`src/rtl/aud_btm_rx.sv`:
```
// AUD branch-trace receiver: nibble bus decoder, record assembly and
// first-word-fall-through record FIFO with sticky overflow accounting.
module aud_btm_rx #(
    parameter int ADDR_W     = 32,
    parameter int FIFO_DEPTH = 8
) (
    input  logic              aud_ck,
    input  logic              rst_n,
    input  logic [3:0]        aud_data,
    input  logic              aud_nsync,
    output logic [ADDR_W-1:0] out_addr,
    output logic [1:0]        out_mode,
    output logic              out_partial,
    output logic              out_valid,
    input  logic              out_ready,
    output logic              overflow,
    input  logic              clr_overflow,
    output logic              buserror,
    output logic [7:0]        drop_cnt
);
    localparam int NW = ADDR_W / 4;
    localparam int CW = $clog2(NW + 1);
    localparam int PW = $clog2(FIFO_DEPTH);

    typedef enum logic [1:0] {IDLE, HDR, RECV} state_t;

    typedef struct packed {
        logic [ADDR_W-1:0] addr;
        logic [1:0]        mode;
        logic              partial;
    } rec_t;

    state_t            state_q, state_d;
    logic [CW-1:0]     cnt_q, cnt_d;
    logic [1:0]        mode_q, mode_d;
    logic [ADDR_W-1:0] last_good_q, last_good_d;
    logic [ADDR_W-1:0] asm_q, asm_d;
    logic              buserror_q, buserror_d;
    logic              pend_q, pend_d;
    rec_t              pend_rec_q, pend_rec_d;
    rec_t              mem_q [FIFO_DEPTH];
    rec_t              mem_d [FIFO_DEPTH];
    logic [PW-1:0]     wr_q, wr_d, rd_q, rd_d;
    logic [PW:0]       count_q, count_d;
    logic              overflow_q, overflow_d;
    logic [7:0]        drop_cnt_q, drop_cnt_d;

    rec_t              rec;
    int                e_int;
    logic              pop, full, accept, drop;

    // Record assembly: nibble decode and staging of finished records
    always_comb begin
        state_d     = state_q;
        cnt_d       = cnt_q;
        mode_d      = mode_q;
        last_good_d = last_good_q;
        asm_d       = asm_q;
        buserror_d  = 1'b0;
        pend_d      = 1'b0;
        pend_rec_d  = pend_rec_q;

        e_int = 1 << mode_q;
        if (e_int > NW) e_int = NW;

        rec = '0;
        for (int i = 0; i < NW; i++) begin
            rec.addr[4*i +: 4] = (i < int'(cnt_q)) ? asm_q[4*i +: 4]
                                                   : last_good_q[4*i +: 4];
        end
        rec.mode    = mode_q;
        rec.partial = (int'(cnt_q) != e_int);

        if (aud_nsync) begin
            cnt_d = '0;
            if (state_q == RECV && cnt_q != '0) begin
                pend_d     = 1'b1;
                pend_rec_d = rec;
                if (!rec.partial) last_good_d = rec.addr;
            end
            unique case (1'b1)
                (aud_data == 4'b0011): state_d = IDLE;
                (aud_data[3:2] == 2'b10): begin
                    mode_d  = aud_data[1:0];
                    state_d = HDR;
                end
                default: begin
                    buserror_d = 1'b1;
                    state_d    = IDLE;
                end
            endcase
        end else if (state_q == IDLE) begin
            buserror_d = 1'b1;
        end else if (int'(cnt_q) < NW) begin
            asm_d[4*int'(cnt_q) +: 4] = aud_data;
            cnt_d   = cnt_q + CW'(1);
            state_d = RECV;
        end else begin
            buserror_d = 1'b1;
        end
    end

    // FIFO: a pop frees the slot so a push into a full FIFO still lands
    always_comb begin
        mem_d      = mem_q;
        wr_d       = wr_q;
        rd_d       = rd_q;
        count_d    = count_q;
        overflow_d = overflow_q;
        drop_cnt_d = drop_cnt_q;

        pop    = (count_q != '0) && out_ready;
        full   = (count_q == (PW+1)'(FIFO_DEPTH));
        accept = pend_q && (!full || pop);
        drop   = pend_q && full && !pop;

        if (accept) begin
            mem_d[wr_q] = pend_rec_q;
            wr_d        = wr_q + PW'(1);
        end
        if (pop) rd_d = rd_q + PW'(1);

        unique case ({accept, pop})
            2'b10:   count_d = count_q + (PW+1)'(1);
            2'b01:   count_d = count_q - (PW+1)'(1);
            default: count_d = count_q;
        endcase

        if (drop) begin
            overflow_d = 1'b1;
            if (clr_overflow)             drop_cnt_d = 8'd1;
            else if (drop_cnt_q != 8'hFF) drop_cnt_d = drop_cnt_q + 8'd1;
        end else if (clr_overflow) begin
            overflow_d = 1'b0;
            drop_cnt_d = 8'd0;
        end
    end

    always_ff @(posedge aud_ck or negedge rst_n) begin
        if (!rst_n) begin
            state_q     <= IDLE;
            cnt_q       <= '0;
            mode_q      <= '0;
            last_good_q <= '0;
            asm_q       <= '0;
            buserror_q  <= 1'b0;
            pend_q      <= 1'b0;
            pend_rec_q  <= '0;
            for (int i = 0; i < FIFO_DEPTH; i++) mem_q[i] <= '0;
            wr_q        <= '0;
            rd_q        <= '0;
            count_q     <= '0;
            overflow_q  <= 1'b0;
            drop_cnt_q  <= '0;
        end else begin
            state_q     <= state_d;
            cnt_q       <= cnt_d;
            mode_q      <= mode_d;
            last_good_q <= last_good_d;
            asm_q       <= asm_d;
            buserror_q  <= buserror_d;
            pend_q      <= pend_d;
            pend_rec_q  <= pend_rec_d;
            mem_q       <= mem_d;
            wr_q        <= wr_d;
            rd_q        <= rd_d;
            count_q     <= count_d;
            overflow_q  <= overflow_d;
            drop_cnt_q  <= drop_cnt_d;
        end
    end

    assign out_valid   = (count_q != '0);
    assign out_addr    = out_valid ? mem_q[rd_q].addr : '0;
    assign out_mode    = out_valid ? mem_q[rd_q].mode : '0;
    assign out_partial = out_valid ? mem_q[rd_q].partial : 1'b0;
    assign overflow    = overflow_q;
    assign drop_cnt    = drop_cnt_q;
    assign buserror    = buserror_q;

endmodule

```
`config.mk`:
```
export PLATFORM = ihp-sg13g2
export DESIGN_NAME = aud_btm_rx
export DESIGN_NICKNAME = d
export VERILOG_FILES = /design/src/rtl/aud_btm_rx.sv
export SDC_FILE = /design/constraint.sdc
export NUM_CORES = 1
export LEC_CHECK = 0
export ABC_AREA = 1
export BUFFER_PORTS_ARGS = -buffer_cell sg13g2_buf_2
export CORE_MARGIN = 20
export CORE_UTILIZATION = 55
export DETAILED_ROUTE_END_ITERATION = 8
export PLACE_DENSITY = 0.73
export SLEW_MARGIN = 20
export SYNTH_ARGS = -nofsm -noshare
export SYNTH_HDL_FRONTEND = slang
export SYNTH_SLANG_ARGS = --single-unit
export TNS_END_PERCENT = 100
```
`constraint.sdc`:
```
create_clock -name aud_ck -period 1.3 [get_ports aud_ck]
set_input_delay 0.065 -clock aud_ck [delete_from_list [all_inputs] [get_ports aud_ck]]
set_output_delay 0.065 -clock aud_ck [all_outputs]
set_load 0.02 [all_outputs]
```
; ---- Yosys cells after proc, flatten, opt, wreduce, memory -nomap -nowiden
; Index checks and enable logic that the tools add are counted.
[op_classes]
n_eq_ne = 9
mul = 0
reduce_logical = 23
bitwise = 5
add_sub_neg = 7
div_mod_pow = 0
n_shift = 3
order_cmp = 13
muxes = 39
[op_table]
columns = cell, count
row1 = 280-bit bitwise mux, 1
row2 = 35-bit binary-select mux with 3-bit select, 1
row3 = 35-bit demux with 3-bit select, 1
row4 = 35-bit two-way mux, 3
row5 = 32-bit two-way mux, 2
row6 = 4-bit two-way mux, 11
row7 = 6-bit negation with 33-bit output, 1
row8 = 4-bit by 33-bit variable shift with 32-bit output (first input constant), 1
row9 = 4-bit by 33-bit indexed part select with 32-bit output, 1
row10 = 32-bit bitwise mux, 1
row11 = 32-bit by 5-bit greater-than comparator with 1-bit output (second input constant), 1
row12 = 8-bit two-way mux, 4
row13 = 5-bit by 32-bit inequality test with 1-bit output, 1
row14 = 1-bit by 2-bit left shift with 32-bit output (first input constant), 1
row15 = 3-bit by 4-bit < comparator with 1-bit output (first input constant), 4
row16 = 1-bit two-way mux, 10
row17 = 4-bit by 1-bit adder with 4-bit output (second input constant), 2
row18 = 8-bit by 1-bit adder with 8-bit output (second input constant), 1
row19 = 4-bit >= comparator (second input constant), 2
row20 = 1-bit by 4-bit < comparator with 1-bit output (first input constant), 2
row21 = 2-bit by 4-bit < comparator with 1-bit output (first input constant), 2
row22 = 2-bit two-way mux, 4
row23 = 8-bit inequality test (second input constant), 1
row24 = 3-bit NOT with 4-bit output, 2
row25 = 20 further kinds, 39
[totals]
latchBits = 0
ff_bits = 408
mem_bits_ro = 0
ram_bits = 0
memories = 0

; ---- Logic depth before layout (Yosys ltp)
; Gate-level depths: netlist (run 1).
[logic_depth]
word_depth = 6
mapped_depth = 12
depth_no_buf = 10

; ---- Least setup slack after synthesis (run 1)
; Ideal clock, no wire load.
[synth_timing]
path_type = reg2reg
from = reg drop_cnt_q[0] (netlist: drop_cnt[0])
to = reg drop_cnt_q[3] (netlist: drop_cnt[3])
synth_period_minus_slack_ns = 1.245
path_stages_with_launch = 11
t_arrival_ns = 1.129
t_required_ns = 1.184
slack_ns = 0.055
cell_sequence = dfrbpq_1 nand3_1 nor2_2 nand2_2 nor2_2 nand2_1 o21ai_1 buf_4 inv_8 a21oi_1 and2_1
[synth_between]
elab_chain_len = 4
elab_cells_between_ends = 7
classes_between = 1 x add/sub / 1 x eq/ne / 3 x mux / 2 x reduce/logical
[synth_lines]
columns = item, line
row1 = from (decl), 46  ; logic [7:0] drop_cnt_q, drop_cnt_d;
row2 = from (signal assigned), 169  ; drop_cnt_q <= drop_cnt_d;
row3 = 8-bit by 1-bit adder with 8-bit output, 132  ; else if (drop_cnt_q != 8'hFF) drop_cnt_d = drop_cnt_q + 8'd1;
row4 = 8-bit two-way mux, 132
row5 = 8-bit two-way mux, 131  ; if (clr_overflow) drop_cnt_d = 8'd1;
row6 = 8-bit two-way mux, 129  ; if (drop) begin
; Parallel ways exist; a longest one is shown, timed or not. The select of a mux whose other input is x is not followed.
; A chain may end at the register's enable or synchronous reset.

; ---- Final worst setup path (run 1)
[layout_timing]
from = reg rd_q[0]
to = out out_addr[2]
[layout_between]
elab_chain_len = 5
[layout_lines]
columns = item, line
row1 = from (decl), 43  ; logic [PW-1:0] wr_q, wr_d, rd_q, rd_d;
row2 = from (signal assigned), 166  ; rd_q <= rd_d;
row3 = 3-bit NOT with 4-bit output (not written as such), 174  ; assign out_addr = out_valid ? mem_q[rd_q].addr : '0;
row4 = 35-bit binary-select mux with 3-bit select, 174
row5 = 35-bit two-way mux (2 in a row), n/a
row6 = 32-bit two-way mux, 174
row7 = to (decl), 11  ; output logic [ADDR_W-1:0] out_addr,
; No other way between the ends. The select of a mux whose other input is x is not followed.

==> flow_summary.yaml, run 1 <==
status:
  outcome: "finished with violations"
  violations: "negative setup slack"
global_route:
  antenna_found_initial: 0
  grt_usage_pct: 10.43
  first_global_vias: 15662
  grt_pass1_wl_mm: 106.4
  gr-total-overflow: 0
  grt_max_degree: 9
die:
  fp.dieArea_sq_mm: 0.08350
  die_y_um: 289.0
  die_width_um: 289.0
  core_sq_mm: 0.06109
  ios: 55
  n_tap_cell: 0
  placementRows: 65
  start_util_pct: 55.81
clocking:
  insertion_delay_ns: 0.35
  clockRootBuffer: "buf_8"
  cts_tree: "built"
  h-tree-depth: 3
  clock-sinks: 407
  numCtsBuffers: 60
  cts.reportedPaths.clkPinSlew_ns: 0.03
  clock_path_buffers: 3
final_layout:
  stdcell_count: 2466
  layout.nets: 2471
  syn_to_final_growth_pct: 29.15
  drive_gt1_share_pct: 22.02
  nFillCells: 2336
  insertedDiodeCount: 0
  finish.utilization_pct: 72.07
sta:
  hold_violations: 0
  post-route-period-util_pct: 113.8
  drv_fanout: 0
  timing.hold.ws_ns: 0.1375
  finalSetupViolations: 272
  tightest_slew_ns: 0.3499
  slew_headroom_pct: 86.04
  layout_min_cycle_time_ns: 1.479
  worst_slack_ns: -0.1794
  fmax_mhz: 675.9
  fin_skew_ns: 0.01762
  drv_slew: 0
  rsz0062_at_grt: "true"
synthesis:
  netlist_area_sq_mm: 0.03409
  yosysWarnings: 1
  ys_seq_area_share_pct: 58.49
  synth_comb_area_leader: "simple AND/OR/NAND/NOR gates"
  synth_top_area_share_pct: 58.49
  yosysMostFrequentCell: "nand2_1"
  yosys.area.top_type: "dfrbpq_1"
  synth.area.top_cells: "dfrbpq_1 (58%), o21ai_1 (10%), nand2_1 (8.7%)"
  synth_cells: 2039
  synthMuxAreaShare_pct: 0.3193
  synth_common_cells: "nand2_1 (409), dfrbpq_1 (407), o21ai_1 (374), nand3_1 (159), nand2b_1 (140)"
  ys_types: 30
  synthSimpleGateAreaFrac_pct: 20.45
  synth-compound-area-share_pct: 13.98
  ys_seq_elements: 407
  ys.flop_type: "dfrbpq_1"
  postSynthAreaPerCell_sq_um: 16.72
  syn_nets: 2048
  synth_xor_xnor_area_share_pct: 0.2980
place:
  io_buffers: 54
  dp_hpwl_mm: 49.00
  place_congestion: 0.5006
  dp.cells: 2309
power_and_ir_drop:
  switchingPower_mw: 12.52
  peakVddDrop_uv: 24610
  combPwrFrac_pct: 30.3
  p_leak_nw: 1514
  p_clk_share_pct: 21.8
  swShare_pct: 26.17
  internal-power_mw: 35.32
  seqPwrFrac_pct: 47.9
  power.density_mw_per_mm2: 1086
critical_path:
  r2r_cells: 11
  crit_arrival_ns: 1.41
  required_ns: 1.24
  crit_path_frequent_cell: "buf_8"
  worstPathCellList: "inv_2, buf_8, buf_8, buf_1, nand2b_1, nand3_1, nand3_1, and3_2, buf_8"
  slowest_delay_ns: 0.23
  slowest_stage: "dfrbpq_2"
  path_class: "flip-flop to output pin"
  start_kind: "flip-flop"
  worst-path-max-fanout: 5
  endpoint_kind: "output pin"
detailed_routing:
  wl_metal4_mm: 6.547
  wl_per_cell_um: 31.85
  wl_metal2_mm: 39.25
  wl_metal3_mm: 32.71
  num_vias: 16950
  antenna_left: 0
  drt_wl_total_mm: 78.54
  via_per_inst: 6.873
  firstDrtPassIters: 5
  route.detailed.drc: 0
  drt_iter0_markers: 1480
worst_hold_path:
  hold_class: "input port to async pin"
flow_run:
  cap_violations: 0
cell families (layout without fill, tap and decap cells):
group / after synthesis / count (layout)
multiplexers: 6 / 6
AND/OR/NAND/NOR: 841 / 841
buffers and inverters: 264 / 691
flip-flops: 407 / 407
XOR/XNOR: 7 / 7
AO/OA/AOI/OAI: 514 / 514
path summary, 6_finish.rpt:
path	end	start	slack, ns
min	pend_rec_q[4]	rst_n	0.14
min reg2reg	pend_rec_q[17]	pend_rec_q[17]	0.28
max in group asynchronous	mem_q[175]	rst_n	0.35
max	out_addr[2]	rd_q[0]	-0.18
max reg2reg	mem_q[14]	count_q[1]	-0.15
min in group aud_ck	drop_cnt[7]	clr_overflow	0.25
cell usage in the layout, fill, tap and decap left out, types with 83 or more instances in the layout:
master	n
inv_1	109
buf_8	155
nand2_2	127
dfrbpq_1	396
buf_16	102
a21oi_1	83
nand3_1	159
nand2_1	284
nand2b_1	140
buf_1	206
o21ai_1	374
metal layers:
metal / vias to the layer above / share of wire, % / global-route usage [%]
Metal5: - / 0.038 / 0
Metal4: 10 / 8.3 / 0.2615
Metal3: 890 / 42 / 16.67
Metal1: 7973 / - / -
Metal2: 8077 / 50 / 25.72
worst max-delay path: cells and delay by family, from the launching register on:
| family | cells | cell delay [ns] |
|---|---|---|
| AND/OR/NAND/NOR | 4 | 0.42 |
| buffers and inverters | 5 | 0.42 |
| flip-flops | 1 | 0.23 |
power groups by stage:
stage | clock network [mW] | registers (mW) | logic (mW)
2_1_floorplan | 0 | 22.4 | 6.34
4_1_cts | 10.3 | 22.7 | 12.8
3_5_place_dp | 0 | 22.8 | 10.5
3_3_place_gp | 0 | 22.7 | 10.2
6_report | 10.4 | 22.9 | 14.5
5_1_grt | 10.8 | 23.1 | 15.5
through the flow:
step / worst slack (ns) / area, sq um / power [mW] / setup TNS [ns]
2_1_floorplan: 0.05522 / 34090 / 28.72 / 0
3_3_place_gp: -0.01809 / 36570 / 32.92 / -0.03603
3_5_place_dp: -0.04500 / 36590 / 33.28 / -0.4463
4_1_cts: -0.1255 / 40800 / 45.79 / -2.886
5_1_grt: -0.2596 / 44030 / 49.43 / -30.34
6_report: -0.1794 / 44030 / 47.83 / -16.38
repair_timing:
| action | 4_1_cts | 5_1_grt |
|---|---|---|
| pin swaps | 29 | 43 |
| setup buffers | 20 | 66 |
| hold endpoints to repair | 24 | 0 |
| resized for setup | 161 | 363 |
| gates cloned | 0 | 0 |
| hold buffers | 7 | 0 |
| setup endpoints to repair | 98 | 300 |
state kept, by name, summed over array words and instances, names as in the netlist, 2 cells and up:
name and count:
mode_q 2, last_good_q 31, mem_q 280, drop_cnt 8, pend_rec_q 35, rd_q 3
count_q 4, state_q 2, wr_q 3, asm_q 32, cnt_q 4
area by class of cell:
| type | instances | area, sq um | area share [%] |
|---|---|---|---|
| Sequential cell | 407 | 19960 | 45.33 |
| Multi-Input combinational cell | 1368 | 12450 | 28.29 |
| Clock inverter | 1 | 5.443 | 0.01236 |
| Inverter | 121 | 707.6 | 1.607 |
| Timing Repair Buffer | 504 | 8152 | 18.51 |
| Clock buffer | 65 | 2752 | 6.251 |
Power figures use the tool's default switching activity.
==> run 2, diff against run 1 <==
ABC_AREA = unset   (was 1)
SETUP_SLACK_MARGIN = 0.2   (was unset)
SKIP_LAST_GASP = 1   (was unset)
==> run 2 against run 1 <==
Against the previous run:
- the flow still finishes with violations (negative setup slack)
- fmax up 8.2%
- power is 15% lower
- clock-buffer cell count unchanged
- synthesized cell count down 35%
- non-clock buffer count is 71 lower
- clock skew fell by 0.0018 ns
- register-to-register slack gained 0.13 ns
- sequential power shrank 9.6%
- global-route usage decreased by 1.3 points
- critical path type unchanged
- highest routed layer is now Metal4
==> flow_summary.yaml, run 2 <==
status:
  outcome: "finished with violations"
  violations: "negative setup slack"
worst_hold_path:
  hold_class: "input port to flip-flop"
  worstHoldStart: "aud_data[2]"
synthesis:
  synth_common_cells: "dfrbpq_1 (404), mux2_1 (374), a21oi_1 (83), buf_1 (82), mux4_1 (70)"
  ys_seq_area_share_pct: 57.36
  ys_types: 35
  yosysMostFrequentCell: "dfrbpq_1"
  postSynthAreaPerCell_sq_um: 25.96
  yosys.area.top_type: "dfrbpq_1"
  yosysWarnings: 1
  synth_cells: 1329
  synth_top_area_share_pct: 57.36
  syn_nets: 1338
  netlist_area_sq_mm: 0.03451
  ys.flop_type: "dfrbpq_1"
  synth.area.top_cells: "dfrbpq_1 (57%), mux2_1 (20%), mux4_1 (7.7%)"
  ys_seq_elements: 404
sta:
  fin_skew_ns: 0.01580
  drv_slew: 0
  finalSetupViolations: 58
  timing.hold.ws_ns: 0.03666
  slew_headroom_pct: 88.39
  layout_min_cycle_time_ns: 1.367
  worst_slack_ns: -0.06673
  fmax_mhz: 731.7
  rsz0062_at_grt: "true"
  hold_violations: 0
  drv_fanout: 0
  tightest_slew_ns: 0.2912
  tns_ns: -0.7503
  post-route-period-util_pct: 105.1
die:
  n_tap_cell: 0
  die_y_um: 290.5
  ios: 55
  start_util_pct: 56.16
  die_width_um: 290.5
  placementRows: 65
  core_sq_mm: 0.06144
  fp.dieArea_sq_mm: 0.08438
global_route:
  antenna_found_initial: 0
  first_global_vias: 12656
  grt_max_degree: 9
  gr-total-overflow: 0
  grt_usage_pct: 9.173
  grt_pass1_wl_mm: 92.76
final_layout:
  final_cell_mix: "dfrbpq_1 (393), mux2_1 (374), buf_1 (168), buf_16 (132), buf_8 (94)"
  finish.utilization_pct: 70.51
  syn_to_final_growth_pct: 25.55
  insertedDiodeCount: 0
  layout.nets: 1697
  final_cell_area_sq_mm: 0.04332
  largestRegisters: "mem_q (280), pend_rec_q (35), asm_q (32)"
  top_register: "mem_q"
  nFillCells: 2226
  final_common_cell: "dfrbpq_1"
  largest_reg_flops: 280
  drive_gt1_share_pct: 25.77
  stdcell_count: 1692
place:
  io_buffers: 54
  dp_hpwl_mm: 41.25
  dp_slack_ns: -0.2704
  place_congestion: 0.4727
  dpl_cell_area_sq_mm: 0.03622
  dp.cells: 1544
critical_path:
  path_class: "flip-flop to output pin"
  endpoint_kind: "output pin"
  start_kind: "flip-flop"
  startpoint: "rd_q[0]"
  r2r-start: "count_q[0]"
  required_ns: 1.24
  crit_arrival_ns: 1.30
  worst-path-max-fanout: 7
power_and_ir_drop:
  power.density_mw_per_mm2: 933.2
  peakVddDrop_uv: 9101
  power_mw: 40.43
  p_leak_nw: 1613
detailed_routing:
  wl_per_cell_um: 37.17
  num_vias: 11726
  via_per_inst: 6.930
  drt_iter0_markers: 570
  firstDrtPassIters: 4
  drt_wl_total_mm: 62.90
  route.detailed.drc: 0
  antenna_left: 0
flow_run:
  cap_violations: 0
clocking:
  clockRootBuffer: "buf_8"
  cts.reportedPaths.clkPinSlew_ns: 0.03
  numCtsBuffers: 60
  clock-sinks: 404
  insertion_delay_ns: 0.34
  h-tree-depth: 3
  cts_tree: "built"
  clock_path_buffers: 3
## run 2: worst paths after layout
check | endpoint | slack [ns] | depth (start not counted)
worst max-delay path | out_addr[2] | -0.07 | 5
worst min-delay path | asm_q[22] | 0.04 | 2
worst max register to register | mem_q[225] | -0.02 | 9
worst min register to register | pend_rec_q[24] | 0.29 | 2
max in group asynchronous | mem_q[75] | 0.66 | 4
min in group asynchronous | mem_q[31] | 0.12 | 2
## run 2: cell families (layout without fill, tap and decap cells)
family	after synthesis	count (layout)	share of synthesized area (%)
multiplexers	444	444	27.40
flip-flops	404	404	57.36
AO/OA/AOI/OAI	104	104	2.823
XOR/XNOR	14	14	0.5889
AND/OR/NAND/NOR	212	212	5.432
buffers and inverters	151	514	6.404
## run 2: timing repair
item | CTS | global route
pin swaps | 36 | 37
hold endpoints to repair | 20 | 0
gates resized for setup | 226 | 147
hold buffers | 6 | 0
setup buffers | 44 | 32
gates cloned | 0 | 0
setup endpoints to repair | 405 | 426
## run 2: per-layer routing
metal	global-route usage, %	part of all wire [%]	wire, um
Metal5	0	0	0
Metal4	0.04064	1.5	948
Metal3	15.06	44	27450
Metal2	22.32	55	34500
## run 2: final cells by class
cell class / count / area [sq um] / share of cell area (%)
repair buffers: 433 / 7724 / 17.83
flip-flops and latches: 404 / 19810 / 45.73
multi-input cells: 774 / 12910 / 29.80
inverters: 15 / 112.5 / 0.2597
clock buffers: 65 / 2752 / 6.353
clock inverters: 1 / 10.89 / 0.02513
## run 2: worst max-delay path: stages (launching register included)
cell and delay [ns]:
dfrbpq_2 0.23, buf_4 0.18, mux4_1 0.26, nand2b_1 0.06, a21oi_1 0.10, buf_2 0.13
## run 2: power by group
group          switching, mW  total (mW)  internal [mW]
combinational           3.46        9.35           5.89
sequential             0.923        20.7           19.8
clock                   3.62        10.3           6.73
total                   8.00        40.4           32.4
==> run 3, diff against run 2 <==
ABC_AREA = 1   (was unset)
HOLD_SLACK_MARGIN = 0.03   (was unset)
SKIP_LAST_GASP = unset   (was 1)
==> run 3 against run 2 <==
Against the previous run:
- the run still ends with negative setup slack unresolved
- non-clock buffer count up 162
- critical endpoint is now out_addr[23]
- via count up 65%
- worst setup slack worse by 0.21 ns
- critical path type unchanged
==> flow_summary.yaml, run 3 (synthesized netlist as in run 1, its figures left out) <==
sta:
  layout_min_cycle_time_ns: 1.581
  worst_slack_ns: -0.2808
  slew_headroom_pct: 87.16
  post-route-period-util_pct: 121.6
  tns_ns: -37.67
  drv_fanout: 0
  finalSetupViolations: 324
  fmax_mhz: 632.6
  fin_skew_ns: 0.01790
  tightest_slew_ns: 0.3219
  drv_slew: 0
  hold_violations: 0
  rsz0062_at_grt: "true"
critical_path:
  reg2reg_slack_ns: -0.24
  worst-path-max-fanout: 5
  start_kind: "flip-flop"
  r2r-start: "count_q[0]"
  required_ns: 1.24
  regToRegEndpoint: "mem_q[86]"
  crit_arrival_ns: 1.52
  endpoint_kind: "output pin"
  path_class: "flip-flop to output pin"
  r2r_cells: 12
global_route:
  gr-total-overflow: 0
  grt_usage_pct: 12.26
  grt_pass1_wl_mm: 122.9
  antenna_found_initial: 0
  grt_max_degree: 9
  first_global_vias: 16820
clocking:
  cts.reportedPaths.clkPinSlew_ns: 0.03
  h-tree-depth: 3
  insertion_delay_ns: 0.35
  clock_path_buffers: 3
  cts_tree: "built"
  clock-sinks: 407
  numCtsBuffers: 60
  clockRootBuffer: "buf_8"
detailed_routing:
  drt_wl_total_mm: 102.5
  via_per_inst: 7.550
  route.detailed.drc: 0
  num_vias: 19305
  firstDrtPassIters: 5
  drt_iter0_markers: 2147
  antenna_left: 0
  wl_per_cell_um: 40.07
final_layout:
  largest_reg_flops: 280
  insertedDiodeCount: 0
  top_register: "mem_q"
  largestRegisters: "mem_q (280), pend_rec_q (35), asm_q (32)"
  stdcell_count: 2557
  final_cell_mix: "dfrbpq_1 (397), o21ai_1 (374), nand2_2 (269), buf_1 (199), buf_16 (189)"
  final_cell_area_sq_mm: 0.04873
  drive_gt1_share_pct: 33.05
  layout.nets: 2562
  syn_to_final_growth_pct: 42.94
  final_common_cell: "dfrbpq_1"
place:
  io_buffers: 54
  dpl_cell_area_sq_mm: 0.03652
  place_congestion: 0.4926
  dp.cells: 2310
  dp_hpwl_mm: 49.19
flow_run:
  cap_violations: 0
die:
  start_util_pct: 55.81
  die_y_um: 289.0
  placementRows: 65
  fp.dieArea_sq_mm: 0.08350
  n_tap_cell: 0
  die_width_um: 289.0
  core_sq_mm: 0.06109
  ios: 55
status:
  outcome: "finished with violations"
  violations: "negative setup slack"
worst_hold_path:
  hold_path_depth: 4
  hold_class: "input port to flip-flop"
  worstHoldStart: "out_ready"
  min_to: "count_q[1]"
power_and_ir_drop:
  internal-power_mw: 35.51
  p_leak_nw: 1386
  swShare_pct: 28.49
  switchingPower_mw: 14.15
  combPwrFrac_pct: 31.8
  seqPwrFrac_pct: 46.8
  power.density_mw_per_mm2: 1019
  p_clk_share_pct: 21.4
  peakVddDrop_uv: 18470
-- run 3: changes by cell type in the layout (fill, tap and decap cells not counted), moves of 99 or more --
cell,previous run,this run
nand2b_1,41,140
nand3_1,13,159
nand2_1,29,142
nand2_2,20,269
o21ai_1,13,374
mux2_1,374,6
-- run 3: how the worst max path moves through the flow --
| stage | cells after the start | to | slack [ns] | from |
|---|---|---|---|---|
| 2_1_floorplan | 10 | drop_cnt[3] | 0.10 | drop_cnt[0] |
| 3_3_place_gp | 8 | out_addr[10] | -0.0008 | rd_q[0] |
| 3_5_place_dp | 9 | out_addr[15] | -0.19 | count_q[0] |
| 4_1_cts | 8 | out_addr[20] | -0.17 | rd_q[0] |
| 5_1_grt | 9 | out_addr[23] | -0.35 | rd_q[1] |
| 6_report | 9 | out_addr[23] | -0.28 | rd_q[1] |
-- run 3: repair_timing --
item	in CTS	in global routing
setup endpoints to repair	412	426
hold buffers	8	0
hold endpoints to repair	27	0
gates resized for setup	511	471
pin swaps	33	98
setup buffers	68	105
-- run 3: cell type report --
class	count	area, sq um
Clock buffer	65	2752
Clock inverter	1	5.443
Fill cell	1735	12360
Inverter	121	756.6
Multi-Input combinational cell	1368	13210
Sequential cell	407	19960
Timing Repair Buffer	595	12050
-- run 3: metrics by stage --
step	total power [mW]	hold slack (ns)	utilization (%)	worst slack (ns)
after floorplan	28.80	0.1177	-	0.1049
after global placement	32.71	0.2105	59.77	-0.0008115
after detailed placement	33.02	0.2166	59.78	-0.1855
after CTS	45.48	0.05629	72.85	-0.1654
after global routing	50.83	0.09552	79.77	-0.3518
final	49.66	0.1023	79.77	-0.2808
-- run 3: power groups by stage --
stage	Clock, mW	Combinational [mW]	Sequential [mW]
after detailed placement	0	10.3	22.8
after global placement	0	10.0	22.7
after CTS	10.3	12.4	22.8
final	10.6	15.8	23.3
after global routing	10.9	16.5	23.4
after floorplan	0	6.41	22.4
-- run 3: metal layers --
metal | global-route usage (%) | part of all wire [%] | vias up | routed length, um
Metal1 | - | - | 8203 | -
Metal3 | 17.88 | 38 | 1646 | 38920
Metal2 | 32.14 | 49 | 9387 | 50430
Metal5 | 0 | 0.48 | - | 492
Metal4 | 0.5794 | 12 | 69 | 12620
-- run 3: worst max-delay path: stages, from the launching register on --
cell and delay (ns):
dfrbpq_2 0.21, inv_2 0.06, nor2_2 0.13, buf_2 0.13, buf_8 0.09, buf_1 0.10, a22oi_1 0.10, nand3_1 0.07
and3_2 0.19, buf_8 0.09
